--- src/rtl/debug_loader_pkg.sv ---
// Shared types and constants for the debug program loader.
package debug_loader_pkg;

    // Controller states; the encoding is visible on o_state.
    typedef enum logic [2:0] {
        ST_IDLE  = 3'd0,
        ST_LOAD  = 3'd1,
        ST_WRITE = 3'd2,
        ST_RUN   = 3'd3,
        ST_STEP  = 3'd4,
        ST_DONE  = 3'd5
    } state_t;

    // Command bytes accepted in IDLE and DONE.
    localparam logic [7:0] CMD_LOAD = 8'h4C;  // 'L'
    localparam logic [7:0] CMD_RUN  = 8'h52;  // 'R'
    localparam logic [7:0] CMD_STEP = 8'h53;  // 'S'

    // Top-six-bit opcode that terminates a program image.
    localparam logic [5:0] HALT_OPCODE_DEFAULT = 6'b111111;

endpackage

--- src/rtl/debug_loader_fsm_if.sv ---
// Bus bundle between the UART receiver, the loader and the pipeline debug ports.
// master: the loader itself; slave: the surrounding UART/pipeline side.
interface debug_loader_fsm_if #(
    parameter int DATA_WIDTH = 32,
    parameter int ADDR_WIDTH = 8,
    parameter int CNT_WIDTH  = 16
);
    logic [7:0]            i_rx_data;
    logic                  i_rx_valid;
    logic                  o_rx_ready;
    logic                  i_halt;
    logic [DATA_WIDTH-1:0] o_inst_load;
    logic [ADDR_WIDTH-1:0] o_addr_inst_load;
    logic                  o_en_write;
    logic                  o_debug_unit;
    logic                  o_enable_pipe;
    logic                  o_en_read;
    logic [CNT_WIDTH-1:0]  o_count_cycles;
    logic                  o_load_done;
    logic                  o_overflow;
    logic [2:0]            o_state;

    modport master (
        input  i_rx_data, i_rx_valid, i_halt,
        output o_rx_ready, o_inst_load, o_addr_inst_load, o_en_write,
               o_debug_unit, o_enable_pipe, o_en_read, o_count_cycles,
               o_load_done, o_overflow, o_state
    );

    modport slave (
        output i_rx_data, i_rx_valid, i_halt,
        input  o_rx_ready, o_inst_load, o_addr_inst_load, o_en_write,
               o_debug_unit, o_enable_pipe, o_en_read, o_count_cycles,
               o_load_done, o_overflow, o_state
    );
endinterface

--- src/rtl/debug_loader_fsm_byte_word_assembler.sv ---
// Packs an MSB-first byte stream into DATA_WIDTH-bit words.
// word_valid is high in the same cycle as the byte that completes a word,
// so the controller can leave LOAD on that edge without an extra cycle.
module byte_word_assembler #(
    parameter int DATA_WIDTH = 32
) (
    input  logic                  clock,
    input  logic                  i_reset,
    input  logic                  clear,
    input  logic                  shift_en,
    input  logic [7:0]            rx_byte,
    output logic [DATA_WIDTH-1:0] word,
    output logic                  word_valid
);
    localparam int NBYTES = DATA_WIDTH / 8;
    localparam int BCW    = (NBYTES > 1) ? $clog2(NBYTES) : 1;

    logic [BCW-1:0]        byte_cnt;
    logic [DATA_WIDTH-1:0] word_next;

    generate
        if (DATA_WIDTH > 8) begin : g_wide
            assign word_next = {word[DATA_WIDTH-9:0], rx_byte};
        end else begin : g_narrow
            assign word_next = rx_byte;
        end
    endgenerate

    assign word_valid = shift_en && (byte_cnt == BCW'(NBYTES - 1));

    // Shift each accepted byte in from the LSB side and count bytes per word.
    always_ff @(posedge clock) begin
        if (!i_reset || clear) begin
            word     <= '0;
            byte_cnt <= '0;
        end else if (shift_en) begin
            word     <= word_next;
            byte_cnt <= word_valid ? '0 : byte_cnt + 1'b1;
        end
    end
endmodule

--- src/rtl/debug_loader_fsm.sv ---
// Debug program loader and run controller.
// Loads instruction words from the debug UART into instruction memory until
// a HALT word (or memory full), then runs the pipeline and counts cycles.
// Build option: define STEP_MODE_EN to enable the single-step 'S' command.
module debug_loader_fsm
    import debug_loader_pkg::*;
#(
    parameter int         DATA_WIDTH  = 32,
    parameter int         ADDR_WIDTH  = 8,
    parameter int         CNT_WIDTH   = 16,
    parameter logic [5:0] HALT_OPCODE = HALT_OPCODE_DEFAULT
) (
    input logic                clock,
    input logic                i_reset,
    debug_loader_fsm_if.master bus
);
    state_t                state;
    logic                  rx_ready;
    logic                  en_write;
    logic                  debug_unit;
    logic                  enable_pipe;
    logic                  en_read;
    logic                  load_done;
    logic                  overflow;
    logic [ADDR_WIDTH-1:0] addr;
    logic [CNT_WIDTH-1:0]  count;
    logic [DATA_WIDTH-1:0] word;
    logic                  accept;
    logic                  load_cmd;
    logic                  shift_en;
    logic                  word_valid;

    function automatic logic is_halt(input logic [DATA_WIDTH-1:0] w);
        return w[DATA_WIDTH-1 -: 6] == HALT_OPCODE;
    endfunction

    // Cycle counter sticks at all-ones instead of wrapping.
    function automatic logic [CNT_WIDTH-1:0] sat_inc(input logic [CNT_WIDTH-1:0] v);
        return (&v) ? v : v + 1'b1;
    endfunction

    assign accept   = bus.i_rx_valid && rx_ready;
    assign load_cmd = accept && (state == ST_IDLE || state == ST_DONE)
                      && (bus.i_rx_data == CMD_LOAD);
    assign shift_en = accept && (state == ST_LOAD);

    byte_word_assembler #(.DATA_WIDTH(DATA_WIDTH)) u_assembler (
        .clock      (clock),
        .i_reset    (i_reset),
        .clear      (load_cmd),
        .shift_en   (shift_en),
        .rx_byte    (bus.i_rx_data),
        .word       (word),
        .word_valid (word_valid)
    );

    // Controller: state plus every registered output.
    always_ff @(posedge clock) begin
        if (!i_reset) begin
            state       <= ST_IDLE;
            rx_ready    <= 1'b1;
            en_write    <= 1'b0;
            debug_unit  <= 1'b0;
            enable_pipe <= 1'b0;
            en_read     <= 1'b0;
            load_done   <= 1'b0;
            overflow    <= 1'b0;
            addr        <= '0;
            count       <= '0;
        end else begin
            en_write <= 1'b0;
            case (state)
                ST_IDLE, ST_DONE: begin
                    if (load_cmd) begin
                        state      <= ST_LOAD;
                        addr       <= '0;
                        load_done  <= 1'b0;
                        overflow   <= 1'b0;
                        count      <= '0;
                        debug_unit <= 1'b1;
                    end else if (accept && state == ST_IDLE && load_done
                                 && bus.i_rx_data == CMD_RUN) begin
                        state       <= ST_RUN;
                        rx_ready    <= 1'b0;
                        enable_pipe <= 1'b1;
                        en_read     <= 1'b1;
                    end
`ifdef STEP_MODE_EN
                    else if (accept && state == ST_IDLE && load_done
                             && bus.i_rx_data == CMD_STEP) begin
                        state       <= ST_STEP;
                        rx_ready    <= 1'b0;
                        enable_pipe <= 1'b1;
                        en_read     <= 1'b1;
                    end
`endif
                end
                ST_LOAD: begin
                    if (word_valid) begin
                        state    <= ST_WRITE;
                        rx_ready <= 1'b0;
                        en_write <= 1'b1;
                    end
                end
                ST_WRITE: begin
                    rx_ready <= 1'b1;
                    if (is_halt(word)) begin
                        load_done  <= 1'b1;
                        debug_unit <= 1'b0;
                        state      <= ST_IDLE;
                    end else if (&addr) begin
                        // Memory full without a HALT word: stop, do not wrap.
                        overflow   <= 1'b1;
                        debug_unit <= 1'b0;
                        state      <= ST_IDLE;
                    end else begin
                        addr  <= addr + 1'b1;
                        state <= ST_LOAD;
                    end
                end
                ST_RUN: begin
                    if (enable_pipe) begin
                        count <= sat_inc(count);
                    end
                    if (bus.i_halt) begin
                        enable_pipe <= 1'b0;
                        en_read     <= 1'b0;
                        rx_ready    <= 1'b1;
                        state       <= ST_DONE;
                    end
                end
`ifdef STEP_MODE_EN
                ST_STEP: begin
                    // Single enable pulse; a halt seen during it ends the program.
                    count       <= sat_inc(count);
                    enable_pipe <= 1'b0;
                    en_read     <= 1'b0;
                    rx_ready    <= 1'b1;
                    state       <= bus.i_halt ? ST_DONE : ST_IDLE;
                end
`endif
                default: begin
                    state       <= ST_IDLE;
                    rx_ready    <= 1'b1;
                    enable_pipe <= 1'b0;
                    en_read     <= 1'b0;
                end
            endcase
        end
    end

    assign bus.o_rx_ready       = rx_ready;
    assign bus.o_inst_load      = word;
    assign bus.o_addr_inst_load = addr;
    assign bus.o_en_write       = en_write;
    assign bus.o_debug_unit     = debug_unit;
    assign bus.o_enable_pipe    = enable_pipe;
    assign bus.o_en_read        = en_read;
    assign bus.o_count_cycles   = count;
    assign bus.o_load_done      = load_done;
    assign bus.o_overflow       = overflow;
    assign bus.o_state          = state;
endmodule
--- src/flat_wrapper.sv ---
// flat-port wrapper written by rule: the top's interface ports become plain ports
module debug_loader_fsm_flat import debug_loader_pkg::*;
#(
    parameter int         DATA_WIDTH  = 32,
    parameter int         ADDR_WIDTH  = 8,
    parameter int         CNT_WIDTH   = 16,
    parameter logic [5:0] HALT_OPCODE = HALT_OPCODE_DEFAULT
)
  (clock, i_reset, bus_i_rx_data, bus_i_rx_valid, bus_i_halt, bus_o_rx_ready, bus_o_inst_load, bus_o_addr_inst_load, bus_o_en_write, bus_o_debug_unit, bus_o_enable_pipe, bus_o_en_read, bus_o_count_cycles, bus_o_load_done, bus_o_overflow, bus_o_state);
  debug_loader_fsm_if #(.DATA_WIDTH(DATA_WIDTH), .ADDR_WIDTH(ADDR_WIDTH), .CNT_WIDTH(CNT_WIDTH)) bus_i ();
  input logic clock;
  input logic i_reset;
  input wire logic [$bits(bus_i.i_rx_data)-1:0] bus_i_rx_data;
  input wire logic [$bits(bus_i.i_rx_valid)-1:0] bus_i_rx_valid;
  input wire logic [$bits(bus_i.i_halt)-1:0] bus_i_halt;
  output wire logic [$bits(bus_i.o_rx_ready)-1:0] bus_o_rx_ready;
  output wire logic [$bits(bus_i.o_inst_load)-1:0] bus_o_inst_load;
  output wire logic [$bits(bus_i.o_addr_inst_load)-1:0] bus_o_addr_inst_load;
  output wire logic [$bits(bus_i.o_en_write)-1:0] bus_o_en_write;
  output wire logic [$bits(bus_i.o_debug_unit)-1:0] bus_o_debug_unit;
  output wire logic [$bits(bus_i.o_enable_pipe)-1:0] bus_o_enable_pipe;
  output wire logic [$bits(bus_i.o_en_read)-1:0] bus_o_en_read;
  output wire logic [$bits(bus_i.o_count_cycles)-1:0] bus_o_count_cycles;
  output wire logic [$bits(bus_i.o_load_done)-1:0] bus_o_load_done;
  output wire logic [$bits(bus_i.o_overflow)-1:0] bus_o_overflow;
  output wire logic [$bits(bus_i.o_state)-1:0] bus_o_state;
  assign bus_i.i_rx_data = bus_i_rx_data;
  assign bus_i.i_rx_valid = bus_i_rx_valid;
  assign bus_i.i_halt = bus_i_halt;
  assign bus_o_rx_ready = bus_i.o_rx_ready;
  assign bus_o_inst_load = bus_i.o_inst_load;
  assign bus_o_addr_inst_load = bus_i.o_addr_inst_load;
  assign bus_o_en_write = bus_i.o_en_write;
  assign bus_o_debug_unit = bus_i.o_debug_unit;
  assign bus_o_enable_pipe = bus_i.o_enable_pipe;
  assign bus_o_en_read = bus_i.o_en_read;
  assign bus_o_count_cycles = bus_i.o_count_cycles;
  assign bus_o_load_done = bus_i.o_load_done;
  assign bus_o_overflow = bus_i.o_overflow;
  assign bus_o_state = bus_i.o_state;
  debug_loader_fsm #(.DATA_WIDTH(DATA_WIDTH), .ADDR_WIDTH(ADDR_WIDTH), .CNT_WIDTH(CNT_WIDTH), .HALT_OPCODE(HALT_OPCODE)) u_core (.clock(clock), .i_reset(i_reset), .bus(bus_i));
endmodule
--- config.mk ---
export PLATFORM = ihp-sg13g2
export DESIGN_NAME = debug_loader_fsm_flat
export DESIGN_NICKNAME = d
export VERILOG_FILES = /design/src/rtl/debug_loader_pkg.sv /design/src/rtl/debug_loader_fsm_if.sv /design/src/rtl/debug_loader_fsm_byte_word_assembler.sv /design/src/rtl/debug_loader_fsm.sv /design/src/flat_wrapper.sv
export SDC_FILE = /design/constraint.sdc
export NUM_CORES = 1
export LEC_CHECK = 0
export BUFFER_PORTS_ARGS = -buffer_cell sg13g2_buf_2
export CAP_MARGIN = 20
export CORE_AREA = 18 18 151 154
export DETAILED_ROUTE_END_ITERATION = 16
export DIE_AREA = 0 0 169 172
export PLACE_DENSITY_LB_ADDON = 0.12
export SLEW_MARGIN = 20
export SYNTH_ARGS = -nofsm -noshare
export SYNTH_HDL_FRONTEND = slang
export SYNTH_HIERARCHICAL = 1
export SYNTH_SLANG_ARGS = --single-unit
--- constraint.sdc ---
create_clock -name clock -period 3.45 [get_ports clock]
set_input_delay 0.1725 -clock clock [delete_from_list [all_inputs] [get_ports clock]]
set_output_delay 0.1725 -clock clock [all_outputs]
set_load 0.01 [all_outputs]
Word-level counts from Yosys, hierarchy flattened
Index checks and enable logic that the tools add are counted.

word-level totals
  word-level logic and storage cells = 99
  bits of input ports = 12
  output and inout port bits = 66
  bits in registers = 67

cells by class
  reduce and logical (&&, ||, !) cells = 27
  multiplexer cells = 36
  eq/ne operators = 21
  bitwise gates (word level) = 1
  add/sub/neg operators = 3

operator list
  cell                                                                     count
  16-bit 2-to-1 mux                                                        3
  16-bit one-hot mux with 2 select lines                                   1
  8-bit 2-to-1 mux                                                         3
  4-bit AND reduction                                                      5
  16-bit by 1-bit adder with 16-bit output, second input constant          1
  8-bit by 7-bit equality test with 1-bit output, second input constant    2
  1-bit 2-to-1 mux                                                         16
  8-bit one-hot mux with 2 select lines                                    1
  16-bit AND reduction                                                     1
  3-bit 2-to-1 mux                                                         5
  2-bit inequality test, second input constant                             7
  3-bit one-hot mux with 4 select lines                                    1
  3-bit AND reduction                                                      3
  8-bit by 1-bit adder with 8-bit output, second input constant            1
  1-bit logical AND                                                        8
  2-bit by 1-bit inequality test with 1-bit output, second input constant  4
  8-bit AND reduction                                                      1
  3-bit by 2-bit equality test with 1-bit output, second input constant    2
  6-bit equality test, second input constant                               1
  1-bit one-hot mux with 2 select lines                                    3
  1-bit one-hot mux with 3 select lines                                    2
  2-bit nonzero test                                                       2
  2-bit OR reduction                                                       2
  3-bit by 1-bit equality test with 1-bit output, second input constant    1
  11 further kinds                                                         12

Logic depth before layout (Yosys ltp)
Gate-level depths: netlist of run 1.

  depth in word-level cells = 7
  gate-level depth with buffers = 9
  depth with buffers taken out = 7

By module
The synthesis of run 1 kept the hierarchy.

modules (own cells, without submodules)
  module               instances  cells an instance  area each (um^2)  seq. area each (um^2)
  debug_loader_fsm     1          258                3,744.6           1,616.6
  byte_word_assembler  1          149                3,004.6           1,665.6

Worst setup path after synthesis of run 1
OpenSTA, ideal clock, no wires.

  path type = reg2reg
  start point = register u_core.state[0], in the netlist u_core/bus.o_state[0]
  end point = register u_core.state[0], in the netlist u_core/bus.o_state[0]
  required time = 3.325 ns
  arrival = 1.250 ns
  setup slack = 2.075 ns
  period minus slack after synthesis = 1.375 ns
  setup time = 0.125 ns
  path buffers = 3
  cell stages (with the launch flop) = 10
  cell sequence = dfrbpq_1 -> buf_8 -> nand2b_1 -> nor3_1 -> buf_8 -> buf_8 -> and3_1 -> nand2_1 -> a221oi_1 -> a21oi_1

between the ends
  elaborated cells between the ends (all ways) = 20
  classes of those cells = eq/ne (7); mux (2); reduce/logical (11)

RTL lines
  what                                            RTL line                                    source
  start: declaration                              debug_loader_fsm.sv:17                      state_t state;
  start signal: assignment                        debug_loader_fsm.sv:60                      state <= ST_IDLE;
  start signal: assignment                        debug_loader_fsm.sv:75                      state <= ST_LOAD;
  start signal: assignment                        debug_loader_fsm.sv:83                      state <= ST_RUN;
  3-bit by 1-bit equality test with 1-bit output  debug_loader_fsm.sv:45                      assign shift_en = accept && (state == ST_LOAD);
  1-bit logical AND                               debug_loader_fsm.sv:45
  via u_core.shift_en                             debug_loader_fsm.sv:30                      logic shift_en;
  1-bit logical AND                               debug_loader_fsm_byte_word_assembler.sv:29  assign word_valid = shift_en && (byte_cnt == BCW'(NBYTES - 1));
  via u_core.word_valid                           debug_loader_fsm.sv:31                      logic word_valid;
  2-bit inequality test (no source line)          --
  3-bit AND reduction (no source line)            --

The timed path passes the listed nets, and every way through them passes these cells.
A chain may end at the register's enable or synchronous reset.

Final worst setup path of run 1
  start point = register u_core.state[2], in the netlist u_core/bus.o_state[2]
  end point = register u_core.u_assembler.word[17]

between the ends
  elaborated cells between the ends (all ways) = 8
  classes of those cells = eq/ne (2); reduce/logical (6)

RTL lines
  what                                            RTL line                                    source
  3-bit by 1-bit equality test with 1-bit output  debug_loader_fsm.sv:45
  1-bit logical AND                               debug_loader_fsm.sv:45
  via u_core.shift_en                             debug_loader_fsm.sv:30
  end signal: assignment                          debug_loader_fsm_byte_word_assembler.sv:37  word <= word_next;
  end: declaration                                debug_loader_fsm_byte_word_assembler.sv:12  output logic [DATA_WIDTH-1:0] word,

The timed path passes the listed nets, and every way through them passes these cells.

==> flow_metrics.tcl, run 1 <==
set metrics [dict create \
    cts_max_level 4 \
    dpl-instance-area_um2 7686 \
    core_um2 17530 \
    p_leak_nw 615.8 \
    final_cells 582 \
    p_comb_frac 0.019 \
    drt_iter0_drc 132 \
    start_util 0.3851 \
    p_per_area_nw_per_um2 205.0 \
    die-area_um2 29070 \
    antennaDiodeCount 0 \
    clk_path_buf_depth 2 \
    critPathBufInv 4 \
    ctsResizeCount 0 \
    post-route-period-util 0.4829 \
    slew_headroom 0.8404 \
    avgSynthCellArea_um2 16.58 \
    rr_endpoint "u_core/u_assembler/word[17]$_SDFFE_PP0P_" \
    critPathKind "flop to flop" \
    yosys_register_bits 67 \
    rsz0062_at_grt "false" \
    dpl.hpwl_um 10030 \
    hold_viol_final 0 \
    fmax_mhz 600.3 \
    synth_most_common_cell "dfrbpq_1" \
    crit_slowest_cell "nor3_1" \
    fp-row-count 35 \
    via_per_inst 5.361 \
    regArea_um2 3282 \
    final_layout_size_suffix_gt1_frac 0.2337 \
    final_nets 583 \
    cts_tree "built" \
    globalplace.congestion 0.4945 \
    fin_util 0.4649 \
    cts_setup_buffers 0 \
    cp.required_ps 3660 \
    synth_top_area_share 0.4863 \
    cp_max_fo 8 \
    swShare 0.1517 \
    vias 3120 \
    grt-ovfl-total 0 \
    area_growth_pct 20.73 \
    antenna_found_initial 0 \
    clkSinkCount 67 \
    synth_area_um2 6750 \
    drv_fanout 1 \
    grt_pass1_wl_um 20410 \
    seq_power_share 0.628 \
    worst_ep_arrival_time_ps 1870 \
    start_kind "flop" \
    power_switching_mw 0.2535 \
    crit_cells 8 \
    hp-class "input pin to flop" \
    reg2reg_slack_ps 1780 \
    synthFlopType "dfrbpq_1" \
    failed_checks "max-fanout violations" \
    crit_path_end "u_core/u_assembler/word[17]$_SDFFE_PP0P_" \
    critPathMaxStageDelay_ps 310 \
    status "finished, violations left" \
    end_kind "flop" \
    r2r-start "u_core/bus.o_state[2]$_SDFFE_PN0P_" \
    clkSlewWorstSetupHoldPaths_ps 30 \
    die_h_um 172 \
    synth_warnings 5 \
    nFillCells 1093 \
    cts_buffers 17 \
    syn-instance-count 407 \
    period_needed_ps 1666 \
    antenna_left 0 \
    drt_pre_antenna_iters 4 \
    tightest_slew_ps 400.2 \
    port_buffers 77 \
    setup_tns_ps 0 \
    finalMaxSlewViolations 0 \
    ir_drop_mv 2.237 \
    wl_um 12720 \
    worst_r2r_path_depth 8 \
    ctsRootBufferMaster "buf_4" \
    path_cells "nand2b_1 -> nor3_1 -> buf_1 -> buf_1 -> buf_1 -> buf_1 -> nand2b_1 -> a21oi_2" \
    synth_seq_area_share 0.4863 \
    finalPower_mw 1.670 \
    grt_usage 0.06265 \
    setup_viol 0 \
    design_area_um2 8148 \
    intPower_mw 1.416 \
    multiInputGateArea_um2 2934 \
    clkPwrFrac 0.354 \
    synth_area_leaders "dfrbpq_1, a21oi_2, nand2_1" \
    clk_latency_ps 330 \
    nWellTaps 0 \
    die_w_um 169 \
    io_pins 78 \
    path_delay_family "buffers and inverters" \
    dp_cells 552 \
    crit_start "u_core/bus.o_state[2]$_SDFFE_PN0P_" \
    wl_per_cell_um 21.86 \
    cp_common_cell "buf_1" \
    yosys.area.top_type "dfrbpq_1" \
    grt_pass1_vias 3279 \
    grt_max_degree 17 \
    yosys-top-cells-count "dfrbpq_1, nand2_1, nand2b_1" \
    fin_worst_skew_ps 2.816 \
    cts_hold_buf 0 \
    cap_violations 0 \
    drc_errors 0 \
    synth.distinct_cells 39 \
]
==> power by group through the flow <==
stage | Clock, mW | Combinational (mW) | Sequential, mW
final | 0.591 | 0.0310 | 1.05
after detailed placement | 0 | 0.0303 | 1.06
after floorplan | 0 | 0.0284 | 1.06
after CTS | 0.607 | 0.0304 | 1.05
after global placement | 0 | 0.0302 | 1.06
after global routing | 0.647 | 0.0358 | 1.05
==> registers in the layout, indices dropped and copies added, names as in the netlist <==
name                         flops
u_core/bus.o_rx_ready            1
u_core/bus.o_overflow            1
u_core/bus.o_en_write            1
u_core/bus.o_en_read             1
u_core/bus.o_load_done           1
u_core/bus.o_state               3
u_core/u_assembler/byte_cnt      2
u_core/bus.o_debug_unit          1
u_core/u_assembler/word         32
u_core/bus.o_addr_inst_load      8
u_core/bus.o_count_cycles       16
==> layout by cell type, fill, tap and decap left out, types with 5 or more instances in the layout <==
cell	netlist	routed
buf_8	7	16
nand2b_1	40	40
nor3_1	13	13
a21oi_2	28	28
dfrbpq_1	67	67
or2_1	5	5
nor4_1	5	5
tiehi	2	67
nor2_1	27	27
buf_1	5	24
nand3_1	8	8
and3_1	5	5
inv_1	19	32
nand4_1	5	5
nand2_1	56	56
o21ai_1	22	22
a21o_1	9	9
buf_2	3	77
a22oi_1	8	8
a21oi_1	28	28
and2_1	8	8
==> tightest hold or removal path: cells and delay by family <==
| family | cells | cell delay, ps |
|---|---|---|
| AND/OR/NAND/NOR | 1 | 50 |
| AO/OA/AOI/OAI | 1 | 50 |
| buffers and inverters | 1 | 70 |
==> logic make-up (layout without fill, tap and decap cells) <==
| kind of cell | count (synthesis) | after routing | synth area share |
|---|---|---|---|
| simple gates | 193 | 193 | 0.2559 |
| compound gates | 97 | 97 | 0.1615 |
| flops | 67 | 67 | 0.4863 |
| buf+inv | 41 | 151 | 0.07689 |
| mux | 4 | 4 | 0.01075 |
| xor+xnor | 3 | 3 | 0.006452 |
| other cells | 2 | 67 | 0.002151 |
==> through the flow <==
stage / setup WS (ps) / hold slack [ps]
finish: 1784 / 35.45
global route: 1575 / 4.987
CTS: 1768 / 17.90
detailed placement: 1772 / 287.8
global placement: 1864 / 277.7
floorplan: 2075 / 283.7
==> how the worst min path moves through the flow <==
stage / startpoint / cells after the start / to / slack [ps]
5_1_grt: bus_i_rx_data[3] / 3 / u_core/u_assembler/word[3]$_SDFFE_PP0P_ / 5
3_3_place_gp: u_core/bus.o_overflow$_SDFFE_PN0P_ / 2 / u_core/bus.o_overflow$_SDFFE_PN0P_ / 280
3_5_place_dp: u_core/bus.o_overflow$_SDFFE_PN0P_ / 2 / u_core/bus.o_overflow$_SDFFE_PN0P_ / 290
4_1_cts: bus_i_rx_data[3] / 3 / u_core/u_assembler/word[3]$_SDFFE_PP0P_ / 20
2_1_floorplan: bus_i_rx_data[0] / 2 / u_core/u_assembler/word[0]$_SDFFE_PP0P_ / 280
6_report: bus_i_rx_data[3] / 3 / u_core/u_assembler/word[3]$_SDFFE_PP0P_ / 40
==> metal layers <==
| layer | routed length (um) | up-vias | global-route usage |
|---|---|---|---|
| Metal3 | 5821 | 39 | 0.1018 |
| Metal4 | 180 | 0 | 0.0006428 |
| Metal2 | 6721 | 1377 | 0.1549 |
| Metal1 | - | 1704 | - |
| Metal5 | 0 | - | 0 |
==> layout make-up <==
class                           count  share of cell area
Sequential cell                    67              0.4028
Clock buffer                       17             0.04810
Clock inverter                     13            0.008684
Multi-Input combinational cell    297              0.3601
Inverter                           20             0.01358
Timing Repair Buffer              101              0.1071
Tie cell                           67             0.05967
No activity file was read; power rests on OpenSTA's default activity.
==> inputs of run 2 (changes only) <==
==> constraint.sdc (replaced) <==
create_clock -name clock -period 1.7 [get_ports clock]
set_input_delay 0.085 -clock clock [delete_from_list [all_inputs] [get_ports clock]]
set_output_delay 0.085 -clock clock [all_outputs]
set_load 0.01 [all_outputs]
==> run 2 against run 1 <==
Compared with the run above:
- the flow still finishes with violations (max-fanout violations)
- clock skew is 2.0 ps higher
- clock power is 100% higher
- non-clock buffer count increased by 16
- sequential share of layout area fell by 1.1 points
- critical endpoint is now u_core/bus.o_count_cycles[14]$_SDFFE_PN0P_
- die area unchanged
- total power rose by 100%
==> flow_metrics.tcl, run 2 (synthesized netlist as in run 1, its figures left out) <==
set metrics [dict create \
    status "finished, violations left" \
    failed_checks "max-fanout violations" \
    end_kind "flop" \
    clkSinkCount 67 \
    crit_slowest_cell "dfrbpq_1" \
    period_needed_ps 1388 \
    dpl.hpwl_um 10110 \
    grt_max_degree 17 \
    slew_headroom 0.8671 \
    worst_ep_arrival_time_ps 1610 \
    grt_pass1_wl_um 21250 \
    critPathMaxStageDelay_ps 250 \
    cp_max_fo 7 \
    top_layer_used "Metal4" \
    die-area_um2 29070 \
    cts_tree "built" \
    globalplace.congestion 0.4973 \
    core_um2 17530 \
    p_per_area_nw_per_um2 407.4 \
    ctsResizeCount 0 \
    area_growth_pct 23.98 \
    nWellTaps 0 \
    grt_pass1_vias 3356 \
    metal2_length_um 7108 \
    drt_pre_antenna_iters 4 \
    cts_max_level 4 \
    drt_iter0_drc 142 \
    antennaDiodeCount 0 \
    path_cells "and4_2 -> nand3_1 -> nor4_2 -> mux2_1 -> a21o_1" \
    final_nets 599 \
    layout_commonest_cell "buf_2" \
    cts_hold_buf 9 \
    grt_usage 0.06503 \
    ctsRootBufferMaster "buf_4" \
    detailedPlace.worstSlack_ps 320.7 \
    p_leak_nw 602.2 \
    die_w_um 169 \
    cts_setup_buffers 0 \
    antenna_found_initial 0 \
    layout_common_cells "buf_2, dfrbpq_1, tiehi, nand2_1, nand2b_1" \
    fp-row-count 35 \
    wl_per_cell_um 22.04 \
    tightest_slew_ps 333.1 \
    largest_reg_flops 32 \
    worst_slack_ps 311.6 \
    start_kind "flop" \
    clk_path_buf_depth 2 \
    die_h_um 172 \
    wl_um 13180 \
    setup_tns_ps 0 \
    cp.required_ps 1920 \
    drv_fanout 1 \
    hp-class "input pin to flop" \
    start_util 0.3851 \
    post-route-period-util 0.8167 \
    critPathKind "flop to flop" \
    clk_latency_ps 330 \
    cap_violations 0 \
    regMostFlops "u_core/u_assembler/word" \
    via_per_inst 5.294 \
    fin_worst_skew_ps 4.797 \
    final_layout_size_suffix_gt1_frac 0.2341 \
    grt-ovfl-total 0 \
    fmax_mhz 720.2 \
    wl_metal4_um 87 \
    drc_errors 0 \
    setup_viol 0 \
    vias 3166 \
    antenna_left 0 \
    finalPower_mw 3.409 \
    final_cells 598 \
    rsz0062_at_grt "false" \
    port_buffers 77 \
    hold_viol_final 0 \
    metal3WireLength_um 5981 \
    fin_util 0.4774 \
    clkSlewWorstSetupHoldPaths_ps 30 \
    dp_cells 559 \
    finalMaxSlewViolations 0 \
    io_pins 78 \
    cts_buffers 17 \
    ir_drop_mv 5.353 \
]
[run 2: cell types whose count changed in the layout (fill, tap and decap cells not counted)]
| cell | delta |
|---|---|
| buf_1 | +3 |
| buf_2 | +3 |
| dlygate4sd3_1 | +9 |
| buf_8 | +1 |
[run 2: critical path: cells and delay by family, from the launching register on]
kind | cells | cell delay (ps)
AO/OA/AOI/OAI | 1 | 100
flip-flops | 1 | 250
multiplexers | 1 | 200
AND/OR/NAND/NOR | 3 | 720
[run 2: worst paths after layout]
check | startpoint | endpoint | slack, ps | cells past startpoint
worst max-delay path | u_core/bus.o_count_cycles[2]$_SDFFE_PN0P_ | u_core/bus.o_count_cycles[14]$_SDFFE_PN0P_ | 310 | 5
worst min-delay path | bus_i_halt | u_core/bus.o_state[1]$_SDFFE_PN0P_ | 10 | 3
worst max register to register | u_core/bus.o_count_cycles[2]$_SDFFE_PN0P_ | u_core/bus.o_count_cycles[14]$_SDFFE_PN0P_ | 310 | 5
worst min register to register | u_core/bus.o_overflow$_SDFFE_PN0P_ | u_core/bus.o_overflow$_SDFFE_PN0P_ | 300 | 2
[run 2: layout make-up]
class / instances / area, um^2
clock buffer: 17 / 391.9
clock inverter: 13 / 70.76
fill: 1085 / 9159
inverter: 20 / 110.7
multi-input combinational: 297 / 2934
sequential: 67 / 3282
tie: 67 / 486.3
timing repair buffer: 117 / 1092
[run 2: report_power, final]
part / total [mW] / internal [mW] / switching [mW]
clock network: 1.20 / 0.732 / 0.472
registers: 2.13 / 2.13 / 0.000181
logic: 0.0775 / 0.0269 / 0.0505
[run 2: metrics by stage]
step / instance area [um^2] / hold WS, ps
6_report: 8368 / 14.43
5_1_grt: 8368 / 13.34
4_1_cts: 8368 / 6.694
3_3_place_gp: 7758 / 275.6
3_5_place_dp: 7758 / 284.4
2_1_floorplan: 7221 / 196.2
[run 2: per-layer routing]
layer   track usage  up-vias
Metal1            -     1738
Metal2       0.1626     1401
Metal3       0.1048       27
Metal4            0        0
Metal5            0        -
